`src/rtl/hcsr04_emulador.sv`:
```
// HC-SR04 responder: accepts a trigger pulse of at least MIN_TRIGGER cycles,
// waits ATRASO cycles, then drives an echo whose width encodes distancia (cm).
//
// state         | code | meaning
// st_inicial    | 0    | one cycle after reset release
// st_espera     | 1    | idle, armed once trigger has been seen low
// st_mede       | 2    | trigger high, counting its width
// st_atraso     | 3    | transducer delay before echo rises
// st_echo_alto  | 4    | echo high, counting down the encoded width
// st_holdoff    | 5    | post-echo dead time, triggers ignored
module hcsr04_emulador #(
  parameter int MIN_TRIGGER   = 500,
  parameter int ATRASO        = 20000,
  parameter int CICLOS_POR_CM = 2941,
  parameter int DIST_MAX      = 400,
  parameter int TIMEOUT       = 1900000,
  parameter int HOLDOFF       = 50000
) (
  input  logic       clock,
  input  logic       reset,
  input  logic       trigger,
  input  logic [8:0] distancia,
  output logic       echo,
  output logic       ocupado,
  output logic [3:0] db_estado
);

  typedef enum logic [3:0] {
    st_inicial   = 4'h0,
    st_espera    = 4'h1,
    st_mede      = 4'h2,
    st_atraso    = 4'h3,
    st_echo_alto = 4'h4,
    st_holdoff   = 4'h5
  } estado_t;

  localparam logic [21:0] MIN_C      = 22'(MIN_TRIGGER);
  localparam logic [21:0] ATRASO_FIM = 22'(ATRASO - 1);
  localparam logic [21:0] CPC_C      = 22'(CICLOS_POR_CM);
  localparam logic [21:0] TIMEOUT_C  = 22'(TIMEOUT);
  localparam logic [21:0] HOLDOFF_C  = 22'(HOLDOFF);
  localparam logic [8:0]  DIST_MAX_C = 9'(DIST_MAX);

  estado_t     estado_q, estado_d;
  logic [21:0] cnt_q, cnt_d;
  logic [8:0]  dist_q, dist_d;
  logic        echo_q, echo_d;
  logic        ocupado_q, ocupado_d;
  logic        trig_prev_q, trig_prev_d;
  logic [21:0] largura;

  // Next-state and next-output logic; one shared counter serves every timed state.
  always_comb begin
    estado_d    = estado_q;
    cnt_d       = cnt_q;
    dist_d      = dist_q;
    echo_d      = echo_q;
    ocupado_d   = ocupado_q;
    trig_prev_d = trigger;
    // Out-of-range or zero distance reports the sensor's no-echo timeout width.
    if (dist_q == 9'd0 || dist_q > DIST_MAX_C)
      largura = TIMEOUT_C;
    else
      largura = 22'(dist_q) * CPC_C;

    case (estado_q)
      st_inicial: begin
        estado_d  = st_espera;
        echo_d    = 1'b0;
        ocupado_d = 1'b0;
        cnt_d     = '0;
      end
      st_espera: begin
        // Require a rising edge so a trigger stuck high never starts a measurement.
        if (trigger && !trig_prev_q) begin
          estado_d = st_mede;
          cnt_d    = 22'd1;
        end
      end
      st_mede: begin
        if (trigger) begin
          if (cnt_q < MIN_C) cnt_d = cnt_q + 22'd1;
        end else if (cnt_q >= MIN_C) begin
          estado_d  = st_atraso;
          dist_d    = distancia;
          ocupado_d = 1'b1;
          cnt_d     = '0;
        end else begin
          estado_d = st_espera;
        end
      end
      st_atraso: begin
        if (cnt_q == ATRASO_FIM) begin
          estado_d = st_echo_alto;
          echo_d   = 1'b1;
          cnt_d    = largura;
        end else begin
          cnt_d = cnt_q + 22'd1;
        end
      end
      st_echo_alto: begin
        if (cnt_q <= 22'd1) begin
          estado_d = st_holdoff;
          echo_d   = 1'b0;
          cnt_d    = HOLDOFF_C;
        end else begin
          cnt_d = cnt_q - 22'd1;
        end
      end
      st_holdoff: begin
        if (cnt_q <= 22'd1) begin
          estado_d  = st_espera;
          ocupado_d = 1'b0;
          cnt_d     = '0;
        end else begin
          cnt_d = cnt_q - 22'd1;
        end
      end
      default: begin
        estado_d  = st_inicial;
        echo_d    = 1'b0;
        ocupado_d = 1'b0;
        cnt_d     = '0;
      end
    endcase
  end

  // State, counter and registered outputs; reset drops echo immediately.
  always_ff @(posedge clock or posedge reset) begin
    if (reset) begin
      estado_q    <= st_inicial;
      cnt_q       <= '0;
      dist_q      <= '0;
      echo_q      <= 1'b0;
      ocupado_q   <= 1'b0;
      trig_prev_q <= 1'b0;
    end else begin
      estado_q    <= estado_d;
      cnt_q       <= cnt_d;
      dist_q      <= dist_d;
      echo_q      <= echo_d;
      ocupado_q   <= ocupado_d;
      trig_prev_q <= trig_prev_d;
    end
  end

  assign echo      = echo_q;
  assign ocupado   = ocupado_q;
  assign db_estado = estado_q;

endmodule

```
`config.mk`:
```
export PLATFORM = asap7
export DESIGN_NAME = hcsr04_emulador
export DESIGN_NICKNAME = d
export VERILOG_FILES = /design/src/rtl/hcsr04_emulador.sv
export SDC_FILE = /design/constraint.sdc
export NUM_CORES = 1
export LEC_CHECK = 0
export ABC_AREA = 1
export BUFFER_PORTS_ARGS = -buffer_cell BUFx4_ASAP7_75t_R
export CORE_UTILIZATION = 58
export CORNER = WC
export CTS_CLUSTER_SIZE = 28
export DETAILED_ROUTE_END_ITERATION = 10
export GPL_ROUTABILITY_DRIVEN = 1
export PLACE_DENSITY = 0.78
export SLEW_MARGIN = 20
export SYNTH_ARGS = -nofsm -noshare
export SYNTH_HDL_FRONTEND = slang
export SYNTH_SLANG_ARGS = --single-unit
```
`constraint.sdc`:
```
# times in ps, capacitances in fF
create_clock -name clock -period 930 [get_ports clock]
set_input_delay 0 -clock clock [delete_from_list [all_inputs] [get_ports clock]]
set_output_delay 0 -clock clock [all_outputs]
set_load 2 [all_outputs]
```
After elaboration in Yosys (flattened, before gate mapping)
Index checks and enable logic that the tools add are counted.
Word-level totals
  output and inout bits: 6
  logic and storage cells: 64
  register bits: 38
  bits of input ports: 12
Operators by class
  order comparisons: 4
  equal/unequal tests: 14
  $add $sub $neg: 2
  multiplexer cells: 22
  multiply operators: 1
  reduce and logical (&&, ||, !) cells: 12
  bitwise operators: 3
Operator list (number)
  $mux 22: 7
  $pmux 22 s5: 1
  $pmux 4 s6: 1
  $add 22x1->22 const B: 1
  $eq 22x15->1 const B: 1
  $ge 22x9->1 const B: 1
  $le 22x1->1 const B: 1
  $lt 22x9->1 const B: 1
  $sub 22x1->22 const B: 1
  $mul 9x12->21 const B: 1
  $mux 21: 1
  $mux 4: 5
  $ne 2x2->1 const B: 6
  $gt 9x9->1 const B: 1
  $logic_not 9->1: 1
  $reduce_and 3->1: 3
  $eq 4x2->1 const B: 2
  $eq 4x3->1 const B: 2
  $ne 3x3->1 const B: 2
  $pmux 1 s3: 2
  $reduce_or 3->1: 2
  $reduce_and 5->1: 1
  $eq 4x1->1 const B: 1
  $logic_not 4->1: 1
  other kinds (7): 12

Longest topological paths before layout
Gate-level depths: netlist (run 1).
  word-level depth: 5
  mapped depth: 22
  gate-level depth less buffers: 20

Worst setup path after synthesis (run 1)
OpenSTA, ideal clock, no wires.
  path type: register to register
  from: register dist_q[0]
  to: register cnt_q[11]
  setup time: 39.8 ps
  required time: 890.2 ps
  buffers on the path: 0
  cell stages (with the launch flop): 16
  data arrival time: 881.6 ps
  slack: 8.6 ps
  period minus slack after synthesis: 921.4 ps
  cell sequence: DFFASRHQNx1 > FAx1 > INVx1 > FAx1 > NAND3x2 > INVx1 > FAx1 > INVx1 > NAND2x2 > NAND2x1 > OAI21x1 > AND3x1 > AO21x1 > AND2x2 > OAI21x1 > AOI22x1
On the way
  cells in the longest elaborated chain, start to end: 5
  elaborated cells between the ends (all ways): 7
  classes of those cells: mul: 1; order compare: 1; mux: 3; reduce/logical: 2
RTL lines
  start, declared: RTL line 46  | logic [8:0] dist_q, dist_d;
  start signal, assigned: RTL line 140  | dist_q <= dist_d;
  parallel branches: the longest is 2 deep, another holds $mul 9x12->21
  $mux 21 (*): RTL line 61  | if (dist_q == 9'd0 || dist_q > DIST_MAX_C)
  $mux 22 (*): RTL line 93  | if (cnt_q == ATRASO_FIM) begin
  $pmux 22 s5 (*): RTL line 66  | case (estado_q)
  end signal, assigned: RTL line 139  | cnt_q <= cnt_d;
  end, declared: RTL line 45  | logic [21:0] cnt_q, cnt_d;
Mark *: on every way between the ends.
A chain may end at the register's enable or synchronous reset.

Final worst setup path (run 1)
  from: register dist_q[1]
  to: register cnt_q[13]
Same word-level chain as after synthesis.

==> results of run 1 <==
==> sequential cells by signal, indices dropped and copies added, names as in the netlist <==
signal       count
db_estado        3
cnt_q           22
dist_q           9
ocupado          1
trig_prev_q      1
echo             1
==> layout make-up <==
cell class              count  area (µm²)  share of cell area
well taps                  86        2.51              0.0277
inverters                 121        5.57              0.0615
flip-flops and latches     37        14.0               0.155
clock inverters             1       0.102             0.00113
tie cells                  38        1.66              0.0183
repair buffers             72        6.01              0.0663
clock buffers               6       0.583             0.00644
multi-input cells         532        60.1               0.664
==> report_power, final <==
group	switching [mW]	internal, mW	total (mW)
Sequential	0.0000113	0.0217	0.0217
Combinational	0.00216	0.00185	0.00531
Clock	0.0132	0.00899	0.0222
Total	0.0153	0.0325	0.0492
==> stage by stage <==
stage	cell area (µm²)	TNS [ps]
floorplan	84.0	0
global placement	86.9	-21.5
detailed placement	86.9	-228
CTS	89.4	0
global route	90.6	-5.59
finish	90.6	0
==> cells in the mapped netlist, types with 3 or more instances <==
library cell,number
FAx1_ASAP7_75t_R,23
OA21x2_ASAP7_75t_R,18
NAND2x2_ASAP7_75t_R,7
OR3x1_ASAP7_75t_R,21
AOI22x1_ASAP7_75t_R,8
INVx2_ASAP7_75t_R,8
XOR2x1_ASAP7_75t_R,4
OAI21x1_ASAP7_75t_R,37
BUFx12f_ASAP7_75t_R,3
AND3x1_ASAP7_75t_R,37
DFFASRHQNx1_ASAP7_75t_R,37
XOR2x2_ASAP7_75t_R,49
XNOR2x1_ASAP7_75t_R,4
NAND2x1_ASAP7_75t_R,46
AO21x1_ASAP7_75t_R,57
NOR2x1_ASAP7_75t_R,58
NAND3x1_ASAP7_75t_R,8
BUFx3_ASAP7_75t_R,4
BUFx2_ASAP7_75t_R,12
BUFx6f_ASAP7_75t_R,3
AO32x1_ASAP7_75t_R,4
XNOR2x2_ASAP7_75t_R,7
INVx1_ASAP7_75t_R,111
NOR2x2_ASAP7_75t_R,7
AND2x4_ASAP7_75t_R,3
MAJx2_ASAP7_75t_R,5
OA211x2_ASAP7_75t_R,5
AOI21x1_ASAP7_75t_R,43
AOI211x1_ASAP7_75t_R,3
OR5x1_ASAP7_75t_R,5
AND2x2_ASAP7_75t_R,62
==> repair_timing <==
action / 4_1_cts / 5_1_grt
gates cloned: 0 / 0
pin swaps: 3 / 7
gates resized for setup: 0 / 4
setup buffers: 3 / 10
hold endpoints to repair: 22 / 2
hold buffers: 21 / 2
setup endpoints to repair: 9 / 2
==> worst min-delay path, delay by kind of cell <==
kind	cells	cell delay, ps
buffers and inverters	2	59
AOI/OAI and AO/OA	1	27
and+or+nand+nor	1	23
==> metal layers <==
metal / vias to the layer above / track usage / part of all wire
M1: 2383 / - / -
M2: 3383 / 0.233 / 0.33
M3: 348 / 0.236 / 0.54
M4: 25 / 0.0207 / 0.11
M5: 0 / 0.0180 / 0.014
M6: 0 / 0 / 0
M7: - / 0 / 0
==> path summary, 6_finish.rpt <==
check | from | cells after the start | end | slack, ps
setup / recovery | dist_q[1]$_DFFE_PP0P_ | 19 | cnt_q[13]$_DFFE_PP0P_ | 18
hold / removal | distancia[8] | 4 | dist_q[8]$_DFFE_PP0P_ | 4
setup reg to reg | dist_q[1]$_DFFE_PP0P_ | 19 | cnt_q[13]$_DFFE_PP0P_ | 18
hold reg to reg | cnt_q[7]$_DFFE_PP0P_ | 1 | cnt_q[7]$_DFFE_PP0P_ | 98
max in group asynchronous | reset | 5 | cnt_q[19]$_DFFE_PP0P_ | 835
min in group asynchronous | reset | 5 | cnt_q[2]$_DFFE_PP0P_ | 21
==> cell usage in the layout (no fill, tap or decap), types with 3 or more instances in the layout <==
master / instances
OAI21x1_ASAP7_75t_R: 37
XNOR2x2_ASAP7_75t_R: 7
NOR2x1_ASAP7_75t_R: 57
AND2x2_ASAP7_75t_R: 62
INVx1_ASAP7_75t_R: 109
DFFASRHQNx1_ASAP7_75t_R: 37
NAND2x2_ASAP7_75t_R: 8
NAND3x1_ASAP7_75t_R: 8
BUFx3_ASAP7_75t_R: 7
OA211x2_ASAP7_75t_R: 5
OR3x1_ASAP7_75t_R: 21
NOR2x2_ASAP7_75t_R: 8
INVx2_ASAP7_75t_R: 10
TIEHIx1_ASAP7_75t_R: 37
AOI22x1_ASAP7_75t_R: 8
AND3x1_ASAP7_75t_R: 37
AOI211x1_ASAP7_75t_R: 3
OA21x2_ASAP7_75t_R: 18
AO32x1_ASAP7_75t_R: 4
NAND2x1_ASAP7_75t_R: 45
XOR2x2_ASAP7_75t_R: 49
AND2x4_ASAP7_75t_R: 3
OR5x1_ASAP7_75t_R: 5
BUFx4_ASAP7_75t_R: 21
MAJx2_ASAP7_75t_R: 5
BUFx2_ASAP7_75t_R: 47
AO21x1_ASAP7_75t_R: 56
XNOR2x1_ASAP7_75t_R: 4
XOR2x1_ASAP7_75t_R: 4
FAx1_ASAP7_75t_R: 23
AOI21x1_ASAP7_75t_R: 43
==> cells by family after synthesis <==
| family | count (synthesis) |
|---|---|
| compound gates | 177 |
| xor+xnor | 64 |
| fa+ha+maj | 28 |
| buf+inv | 146 |
| flops | 37 |
| other cells | 2 |
| simple gates | 263 |
==> flow_results.xml, run 1 <==
<?xml version="1.0" encoding="UTF-8"?>
<metrics>
  <group name="setup_path">
    <metric name="worst-path-buf-inv" unit="">4</metric>
    <metric name="critical_path_cell_list" unit="">BUFx3, XOR2x2, XOR2x2, XOR2x2, FAx1, INVx1, FAx1, BUFx3, NOR2x1, NOR2x2, AO21x1, AND2x2, NOR2x1, INVx1, AOI21x1, XOR2x2, AOI21x1, OAI21x1, AOI22x1</metric>
    <metric name="cp_slowest_stage_delay" unit="ps">118</metric>
    <metric name="setup.worst_path.end_class" unit="">flip-flop</metric>
    <metric name="cp_top_family" unit="">XOR/XNOR gates</metric>
    <metric name="timing.setup.critical_path_class" unit="">flip-flop to flip-flop</metric>
    <metric name="crit_slowest_cell" unit="">DFFASRHQNx1_ASAP7_75t_R</metric>
    <metric name="worstSetupStartpointType" unit="">flip-flop</metric>
    <metric name="critical_path_peak_fanout" unit="">5</metric>
    <metric name="timing.critical_path.arrival" unit="ps">962</metric>
    <metric name="worst_ep_required_time" unit="ps">979</metric>
    <metric name="crit_path_frequent_cell" unit="">XOR2x2_ASAP7_75t_R</metric>
  </group>
  <group name="cts">
    <metric name="clock_sink_count" unit="">37</metric>
    <metric name="clock_tree_from_tritoncts" unit="">built</metric>
    <metric name="tritoncts.num_buffers" unit="">5</metric>
    <metric name="h_tree_lvl_count" unit="">2</metric>
    <metric name="clock_slew_seen_by_the_registers_of_the_worst_setup_and_hold_paths" unit="ps">35</metric>
    <metric name="max-clock-path-buffers" unit="">2</metric>
    <metric name="clockRootBuffer" unit="">BUFx4_ASAP7_75t_R</metric>
    <metric name="worst_skew_pair.late_latency" unit="ps">86</metric>
  </group>
  <group name="final_layout">
    <metric name="final_layout_size_suffix_gt1_frac" unit="">0.326</metric>
    <metric name="final_cells" unit="">893</metric>
    <metric name="fin_util" unit="">0.657</metric>
    <metric name="synthToLayoutAreaGrowth" unit="%">9.87</metric>
    <metric name="fillerInstances" unit="">706</metric>
    <metric name="finish.net_count" unit="">842</metric>
    <metric name="num_antenna_cells" unit="">0</metric>
  </group>
  <group name="global_routing">
    <metric name="globalRouteTotalUtil" unit="">0.106</metric>
    <metric name="global_route_wire_length_before_repair" unit="mm">2.67</metric>
    <metric name="via_count_of_the_first_global_routing_pass" unit="">5687</metric>
    <metric name="grt_overflow_total" unit="">0</metric>
    <metric name="maximum_number_of_pins_on_one_net_before_global_route_repair" unit="">29</metric>
  </group>
  <group name="placed_design">
    <metric name="detailed_place_hpwl" unit="mm">1.36</metric>
    <metric name="placedCellCount" unit="">850</metric>
    <metric name="gp_routability_congestion" unit="">0.582</metric>
    <metric name="placement.io_buffers" unit="">16</metric>
    <metric name="post-place-ws" unit="ps">-37.9</metric>
  </group>
  <group name="route">
    <metric name="route.layer.m2.wl" unit="µm">542</metric>
    <metric name="dr.first_iter.drc_count" unit="">71</metric>
    <metric name="detail_route.first_pass.iterations" unit="">4</metric>
    <metric name="detailroute.via_count" unit="">6139</metric>
    <metric name="viasPerCell" unit="">6.87</metric>
    <metric name="routed_wirelength" unit="mm">1.63</metric>
    <metric name="drc" unit="">0</metric>
    <metric name="post_dr_wirelength_cell" unit="µm">1.83</metric>
    <metric name="detailroute.wirelength.m3" unit="µm">889</metric>
    <metric name="m4WireLength" unit="µm">178</metric>
    <metric name="ant_nets" unit="">0</metric>
  </group>
  <group name="sta">
    <metric name="final_layout_worst_hold_slack" unit="ps">3.75</metric>
    <metric name="layout_min_cycle_time" unit="ps">912</metric>
    <metric name="worst_slew_pin_slew" unit="ps">225</metric>
    <metric name="setup_viol" unit="">0</metric>
    <metric name="slew_headroom" unit="">0.296</metric>
    <metric name="setup_slack" unit="ps">17.6</metric>
    <metric name="highest_attainable_clock_frequency" unit="MHz">1100</metric>
    <metric name="timing.final.max_slew_violations" unit="">0</metric>
    <metric name="report.final.hold_viol_count" unit="">0</metric>
    <metric name="finalClockSkew" unit="ps">8.19</metric>
    <metric name="layout_worst_path_cycle_share" unit="">0.981</metric>
  </group>
  <group name="synth">
    <metric name="ys.warnings.count" unit="">1</metric>
    <metric name="largest_family_of_logic_cells_by_synthesized_area" unit="">simple AND/OR/NAND/NOR gates</metric>
    <metric name="yosys.area_share.xor_xnor" unit="">0.126</metric>
    <metric name="synth-compound-area-share" unit="">0.233</metric>
    <metric name="synthFlopType" unit="">DFFASRHQNx1_ASAP7_75t_R</metric>
    <metric name="synth_top_cell_by_area" unit="">DFFASRHQNx1_ASAP7_75t_R</metric>
    <metric name="ys_top_cells_by_area" unit="">DFFASRHQNx1_ASAP7_75t_R, XOR2x2_ASAP7_75t_R, AND2x2_ASAP7_75t_R</metric>
    <metric name="synth_seq_cells" unit="">37</metric>
    <metric name="post_synth_fa_ha_maj_area_fraction" unit="">0.0649</metric>
    <metric name="synth_area_per_cell" unit="µm²">0.115</metric>
    <metric name="synth_simple_gate_area_share" unit="">0.304</metric>
    <metric name="synth.lib_cells_used.distinct" unit="">44</metric>
    <metric name="netlist_instances" unit="">717</metric>
    <metric name="fraction_of_registers_with_async_set_or_reset_after_synthesis" unit="">1.00</metric>
    <metric name="synth.cell_area" unit="µm²">82.5</metric>
    <metric name="seq_area_frac_synth" unit="">0.170</metric>
    <metric name="post-synth-top-area-fraction" unit="">0.170</metric>
  </group>
  <group name="die">
    <metric name="core_region_area" unit="µm²">138</metric>
    <metric name="fp-row-count" unit="">43</metric>
    <metric name="boundaryPins" unit="">18</metric>
    <metric name="floorplan.die_area" unit="µm²">194</metric>
    <metric name="die_height" unit="µm">13.9</metric>
    <metric name="initial_core_util" unit="">0.598</metric>
    <metric name="die_w" unit="µm">13.9</metric>
  </group>
  <group name="min_path">
    <metric name="worstHoldPathType" unit="">input port to flip-flop</metric>
  </group>
  <group name="power_and_ir_drop">
    <metric name="pd_cells" unit="nW/µm²">544</metric>
    <metric name="total_power" unit="µW">49.2</metric>
    <metric name="p_leak" unit="nW">1390</metric>
    <metric name="max-vdd-ir-drop" unit="µV">372</metric>
  </group>
  <group name="job">
    <metric name="max_cap_violations" unit="">0</metric>
  </group>
  <group name="outcome">
    <metric name="status" unit="">finished, final reports clean</metric>
  </group>
</metrics>
No activity file was read; power rests on OpenSTA's default activity.
==> run 2: changes to the inputs <==
Settings changed: ABC_AREA 1 to 0.
==> run 2 against run 1 <==
Net effect: the run now ends with setup timing unresolved; worst hold slack gained 3.7 ps; register-to-register slack lost 60 ps; utilization grew 3.3 points; clock skew shrank 1.7 ps; sequential share of layout area is essentially flat; cell count shrank 1.3%; sequential power grew 29%; combinational power grew to 45 times the previous value; synthesized area shrank 5.2%; largest cell class unchanged; largest power group is now combinational logic.
==> flow_results.xml, run 2 <==
<?xml version="1.0" encoding="UTF-8"?>
<metrics>
  <group name="synth">
    <metric name="synth_area_per_cell" unit="µm²">0.118</metric>
    <metric name="synth_top_cell_by_area" unit="">DFFASRHQNx1_ASAP7_75t_R</metric>
    <metric name="largest_family_of_logic_cells_by_synthesized_area" unit="">compound AO/OA/AOI/OAI gates</metric>
    <metric name="synth.cell_area" unit="µm²">78.2</metric>
    <metric name="synth_most_common_cell" unit="">AO21x1_ASAP7_75t_R</metric>
    <metric name="yosys.area_share.xor_xnor" unit="">0.149</metric>
    <metric name="netlist_instances" unit="">664</metric>
    <metric name="seq_area_frac_synth" unit="">0.179</metric>
    <metric name="post_synth_fa_ha_maj_area_fraction" unit="">0.0836</metric>
    <metric name="ys.warnings.count" unit="">1</metric>
    <metric name="netlist_top_cells_count" unit="">AO21x1_ASAP7_75t_R, INVx1_ASAP7_75t_R, OA21x2_ASAP7_75t_R, XNOR2x2_ASAP7_75t_R</metric>
    <metric name="synth_simple_gate_area_share" unit="">0.222</metric>
    <metric name="ys_top_cells_by_area" unit="">DFFASRHQNx1_ASAP7_75t_R, XNOR2x2_ASAP7_75t_R, AO21x1_ASAP7_75t_R</metric>
    <metric name="fraction_of_registers_with_async_set_or_reset_after_synthesis" unit="">1.00</metric>
    <metric name="post-synth-top-area-fraction" unit="">0.179</metric>
    <metric name="synthFlopType" unit="">DFFASRHQNx1_ASAP7_75t_R</metric>
    <metric name="synth-compound-area-share" unit="">0.281</metric>
    <metric name="synth_seq_cells" unit="">37</metric>
    <metric name="synth.lib_cells_used.distinct" unit="">39</metric>
  </group>
  <group name="min_path">
    <metric name="timing.hold.worst.start" unit="">distancia[6]</metric>
    <metric name="worstHoldPathType" unit="">input port to flip-flop</metric>
  </group>
  <group name="placed_design">
    <metric name="detailed_place_hpwl" unit="mm">1.30</metric>
    <metric name="gp_routability_congestion" unit="">0.587</metric>
    <metric name="placement.io_buffers" unit="">16</metric>
  </group>
  <group name="route">
    <metric name="dr.first_iter.drc_count" unit="">198</metric>
    <metric name="route.layer.m2.wl" unit="µm">549</metric>
    <metric name="ant_nets" unit="">0</metric>
    <metric name="post_dr_wirelength_cell" unit="µm">1.93</metric>
    <metric name="drc" unit="">0</metric>
    <metric name="detailroute.wirelength.m3" unit="µm">953</metric>
    <metric name="routed_wirelength" unit="mm">1.70</metric>
    <metric name="m4WireLength" unit="µm">171</metric>
    <metric name="viasPerCell" unit="">7.29</metric>
    <metric name="detail_route.first_pass.iterations" unit="">4</metric>
    <metric name="detailroute.via_count" unit="">6420</metric>
  </group>
  <group name="power_and_ir_drop">
    <metric name="comb_power_share" unit="">0.815</metric>
    <metric name="p_leak" unit="nW">1080</metric>
    <metric name="p_int" unit="µW">175</metric>
    <metric name="max-vdd-ir-drop" unit="µV">1240</metric>
    <metric name="pd_cells" unit="nW/µm²">3280</metric>
    <metric name="netSwitchingPower" unit="µW">120</metric>
    <metric name="total_power" unit="µW">296</metric>
    <metric name="sw_frac_of_total" unit="">0.404</metric>
    <metric name="power.share.clock" unit="">0.091</metric>
    <metric name="share_seq_of_total_power" unit="">0.094</metric>
  </group>
  <group name="final_layout">
    <metric name="fin_util" unit="">0.690</metric>
    <metric name="synthToLayoutAreaGrowth" unit="%">15.7</metric>
    <metric name="largest_register_ff_count" unit="">22</metric>
    <metric name="layout.cells.most_common_list" unit="">BUFx2_ASAP7_75t_R, AO21x1_ASAP7_75t_R, INVx1_ASAP7_75t_R, OA21x2_ASAP7_75t_R, XNOR2x2_ASAP7_75t_R</metric>
    <metric name="fillerInstances" unit="">647</metric>
    <metric name="finish.net_count" unit="">831</metric>
    <metric name="registers.top_by_ff_count" unit="">cnt_q</metric>
    <metric name="final_layout_size_suffix_gt1_frac" unit="">0.427</metric>
    <metric name="num_antenna_cells" unit="">0</metric>
    <metric name="most_common_cell_after_layout_fill_and_taps_aside" unit="">BUFx2_ASAP7_75t_R</metric>
  </group>
  <group name="setup_path">
    <metric name="worst_ep_required_time" unit="ps">1011</metric>
    <metric name="critical_path.startpoint" unit="">dist_q[4]$_DFFE_PP0P_</metric>
    <metric name="setup.worst_path.end_class" unit="">flip-flop</metric>
    <metric name="critical_path_peak_fanout" unit="">3</metric>
    <metric name="timing.critical_path.arrival" unit="ps">1054</metric>
    <metric name="r2r-end" unit="">cnt_q[12]$_DFFE_PP0P_</metric>
    <metric name="critical_path_sink" unit="">cnt_q[12]$_DFFE_PP0P_</metric>
    <metric name="reg2reg_setup_slack" unit="ps">-43</metric>
    <metric name="worst-r2r-cell-count" unit="">17</metric>
    <metric name="worstSetupStartpointType" unit="">flip-flop</metric>
    <metric name="timing.setup.critical_path_class" unit="">flip-flop to flip-flop</metric>
    <metric name="r2r-start" unit="">dist_q[4]$_DFFE_PP0P_</metric>
  </group>
  <group name="sta">
    <metric name="setup_slack" unit="ps">-42.7</metric>
    <metric name="worst_slew_pin_slew" unit="ps">240</metric>
    <metric name="setup_total_negative_slack" unit="ps">-156</metric>
    <metric name="layout_min_cycle_time" unit="ps">973</metric>
    <metric name="report.final.hold_viol_count" unit="">0</metric>
    <metric name="timing.final.max_slew_violations" unit="">0</metric>
    <metric name="unrepaired_setup_endpoints_after_global_routing" unit="">yes</metric>
    <metric name="slew_headroom" unit="">0.250</metric>
    <metric name="highest_attainable_clock_frequency" unit="MHz">1030</metric>
    <metric name="layout_worst_path_cycle_share" unit="">1.05</metric>
    <metric name="setup_viol" unit="">9</metric>
    <metric name="finalClockSkew" unit="ps">6.52</metric>
  </group>
  <group name="global_routing">
    <metric name="via_count_of_the_first_global_routing_pass" unit="">5967</metric>
    <metric name="maximum_number_of_pins_on_one_net_before_global_route_repair" unit="">30</metric>
    <metric name="global_route_wire_length_before_repair" unit="mm">2.76</metric>
    <metric name="globalRouteTotalUtil" unit="">0.116</metric>
    <metric name="grt_overflow_total" unit="">0</metric>
  </group>
  <group name="cts">
    <metric name="clock_slew_seen_by_the_registers_of_the_worst_setup_and_hold_paths" unit="ps">39</metric>
    <metric name="h_tree_lvl_count" unit="">2</metric>
    <metric name="max-clock-path-buffers" unit="">2</metric>
    <metric name="worst_skew_pair.late_latency" unit="ps">87</metric>
    <metric name="tritoncts.num_buffers" unit="">5</metric>
    <metric name="clock_tree_from_tritoncts" unit="">built</metric>
    <metric name="clock_sink_count" unit="">37</metric>
    <metric name="clockRootBuffer" unit="">BUFx4_ASAP7_75t_R</metric>
  </group>
  <group name="die">
    <metric name="initial_core_util" unit="">0.597</metric>
    <metric name="die_height" unit="µm">13.6</metric>
    <metric name="boundaryPins" unit="">18</metric>
    <metric name="floorplan.die_area" unit="µm²">185</metric>
    <metric name="die_w" unit="µm">13.6</metric>
    <metric name="fp-row-count" unit="">42</metric>
    <metric name="core_region_area" unit="µm²">131</metric>
  </group>
  <group name="outcome">
    <metric name="status" unit="">finished with violations</metric>
    <metric name="failed_checks" unit="">setup timing</metric>
  </group>
  <group name="job">
    <metric name="max_cap_violations" unit="">0</metric>
  </group>
</metrics>
run 2: changes by cell type after synthesis, sizes merged, moves of 17 or more:
cell,delta
AO21,+27
BUF,+17
OR2,+26
AND2,-44
OA21,+35
INV,-47
XNOR2,+42
XOR2,-34
AOI21,-35
OAI21,-21
NOR2,-45
run 2: repair_timing:
item | CTS | global route
pin swaps | 22 | 7
hold buffers | 24 | 0
setup endpoints to repair | 10 | 11
setup buffers | 12 | 7
resized for setup | 9 | 6
hold endpoints to repair | 18 | 0
run 2: logic make-up (layout without fill, tap and decap cells):
kind of cell    Yosys count  count (layout)
buf+inv                 116             213
simple gates            192             192
compound gates          208             208
other cells               2              38
fa+ha+maj                37              37
xor+xnor                 72              72
flops                    37              37
run 2: layout make-up:
type / instances / area [µm²] / share of cell area
Tap cell: 84 / 2.45 / 0.0271
Sequential cell: 37 / 14.0 / 0.155
Clock buffer: 6 / 0.714 / 0.00790
Multi-Input combinational cell: 509 / 57.5 / 0.636
Clock inverter: 2 / 0.204 / 0.00226
Inverter: 74 / 3.28 / 0.0363
Timing Repair Buffer: 131 / 10.6 / 0.117
Tie cell: 38 / 1.66 / 0.0184
run 2: power groups by stage:
| stage | combinational (mW) | clock [mW] | sequential [mW] |
|---|---|---|---|
| 5_1_grt | 0.252 | 0.0286 | 0.0279 |
| 6_report | 0.241 | 0.0270 | 0.0279 |
| 3_3_place_gp | 0.226 | 0 | 0.0287 |
| 3_5_place_dp | 0.229 | 0 | 0.0287 |
| 4_1_cts | 0.236 | 0.0276 | 0.0279 |
| 2_1_floorplan | 0.182 | 0 | 0.0288 |
run 2: per-stage QoR:
stage	worst slack, ps	area [µm²]	instances	hold slack [ps]
final	-42.7	90.4	881	7.41
after global routing	-68.1	90.4	881	3.52
after CTS	-30.6	89.6	872	3.87
after detailed placement	-43.4	85.8	828	28.4
after global placement	-25.8	85.8	828	28.2
after floorplan	-116	79.8	700	-18.9
run 2: how the worst min path moves through the flow:
stage	end	slack, ps	cells past startpoint
final	dist_q[6]$_DFFE_PP0P_	7	4
after global routing	dist_q[0]$_DFFE_PP0P_	4	4
after CTS	dist_q[6]$_DFFE_PP0P_	4	4
after detailed placement	trig_prev_q$_DFF_PP0_	28	1
after global placement	trig_prev_q$_DFF_PP0_	28	1
after floorplan	trig_prev_q$_DFF_PP0_	-19	0
run 2: routing by layer:
| metal | global-route usage | vias up | part of all wire |
|---|---|---|---|
| M2 | 0.247 | 3532 | 0.32 |
| M3 | 0.268 | 410 | 0.56 |
| M4 | 0.0206 | 24 | 0.10 |
| M5 | 0.0181 | 0 | 0.014 |
| M6 | 0 | 0 | 0 |
| M7 | 0 | - | 0 |
| M1 | - | 2454 | - |
run 2: critical path: stages (launching register included):
cell,delay (ps)
DFFASRHQNx1_ASAP7_75t_R,117
FAx1_ASAP7_75t_R,93
BUFx3_ASAP7_75t_R,41
AO21x1_ASAP7_75t_R,31
OA211x2_ASAP7_75t_R,56
FAx1_ASAP7_75t_R,68
INVx1_ASAP7_75t_R,34
FAx1_ASAP7_75t_R,72
BUFx3_ASAP7_75t_R,40
XNOR2x2_ASAP7_75t_R,54
OR3x1_ASAP7_75t_R,50
OA33x2_ASAP7_75t_R,57
OA211x2_ASAP7_75t_R,67
BUFx3_ASAP7_75t_R,32
XNOR2x2_ASAP7_75t_R,38
OA21x2_ASAP7_75t_R,36
OA21x2_ASAP7_75t_R,36
OR3x1_ASAP7_75t_R,43
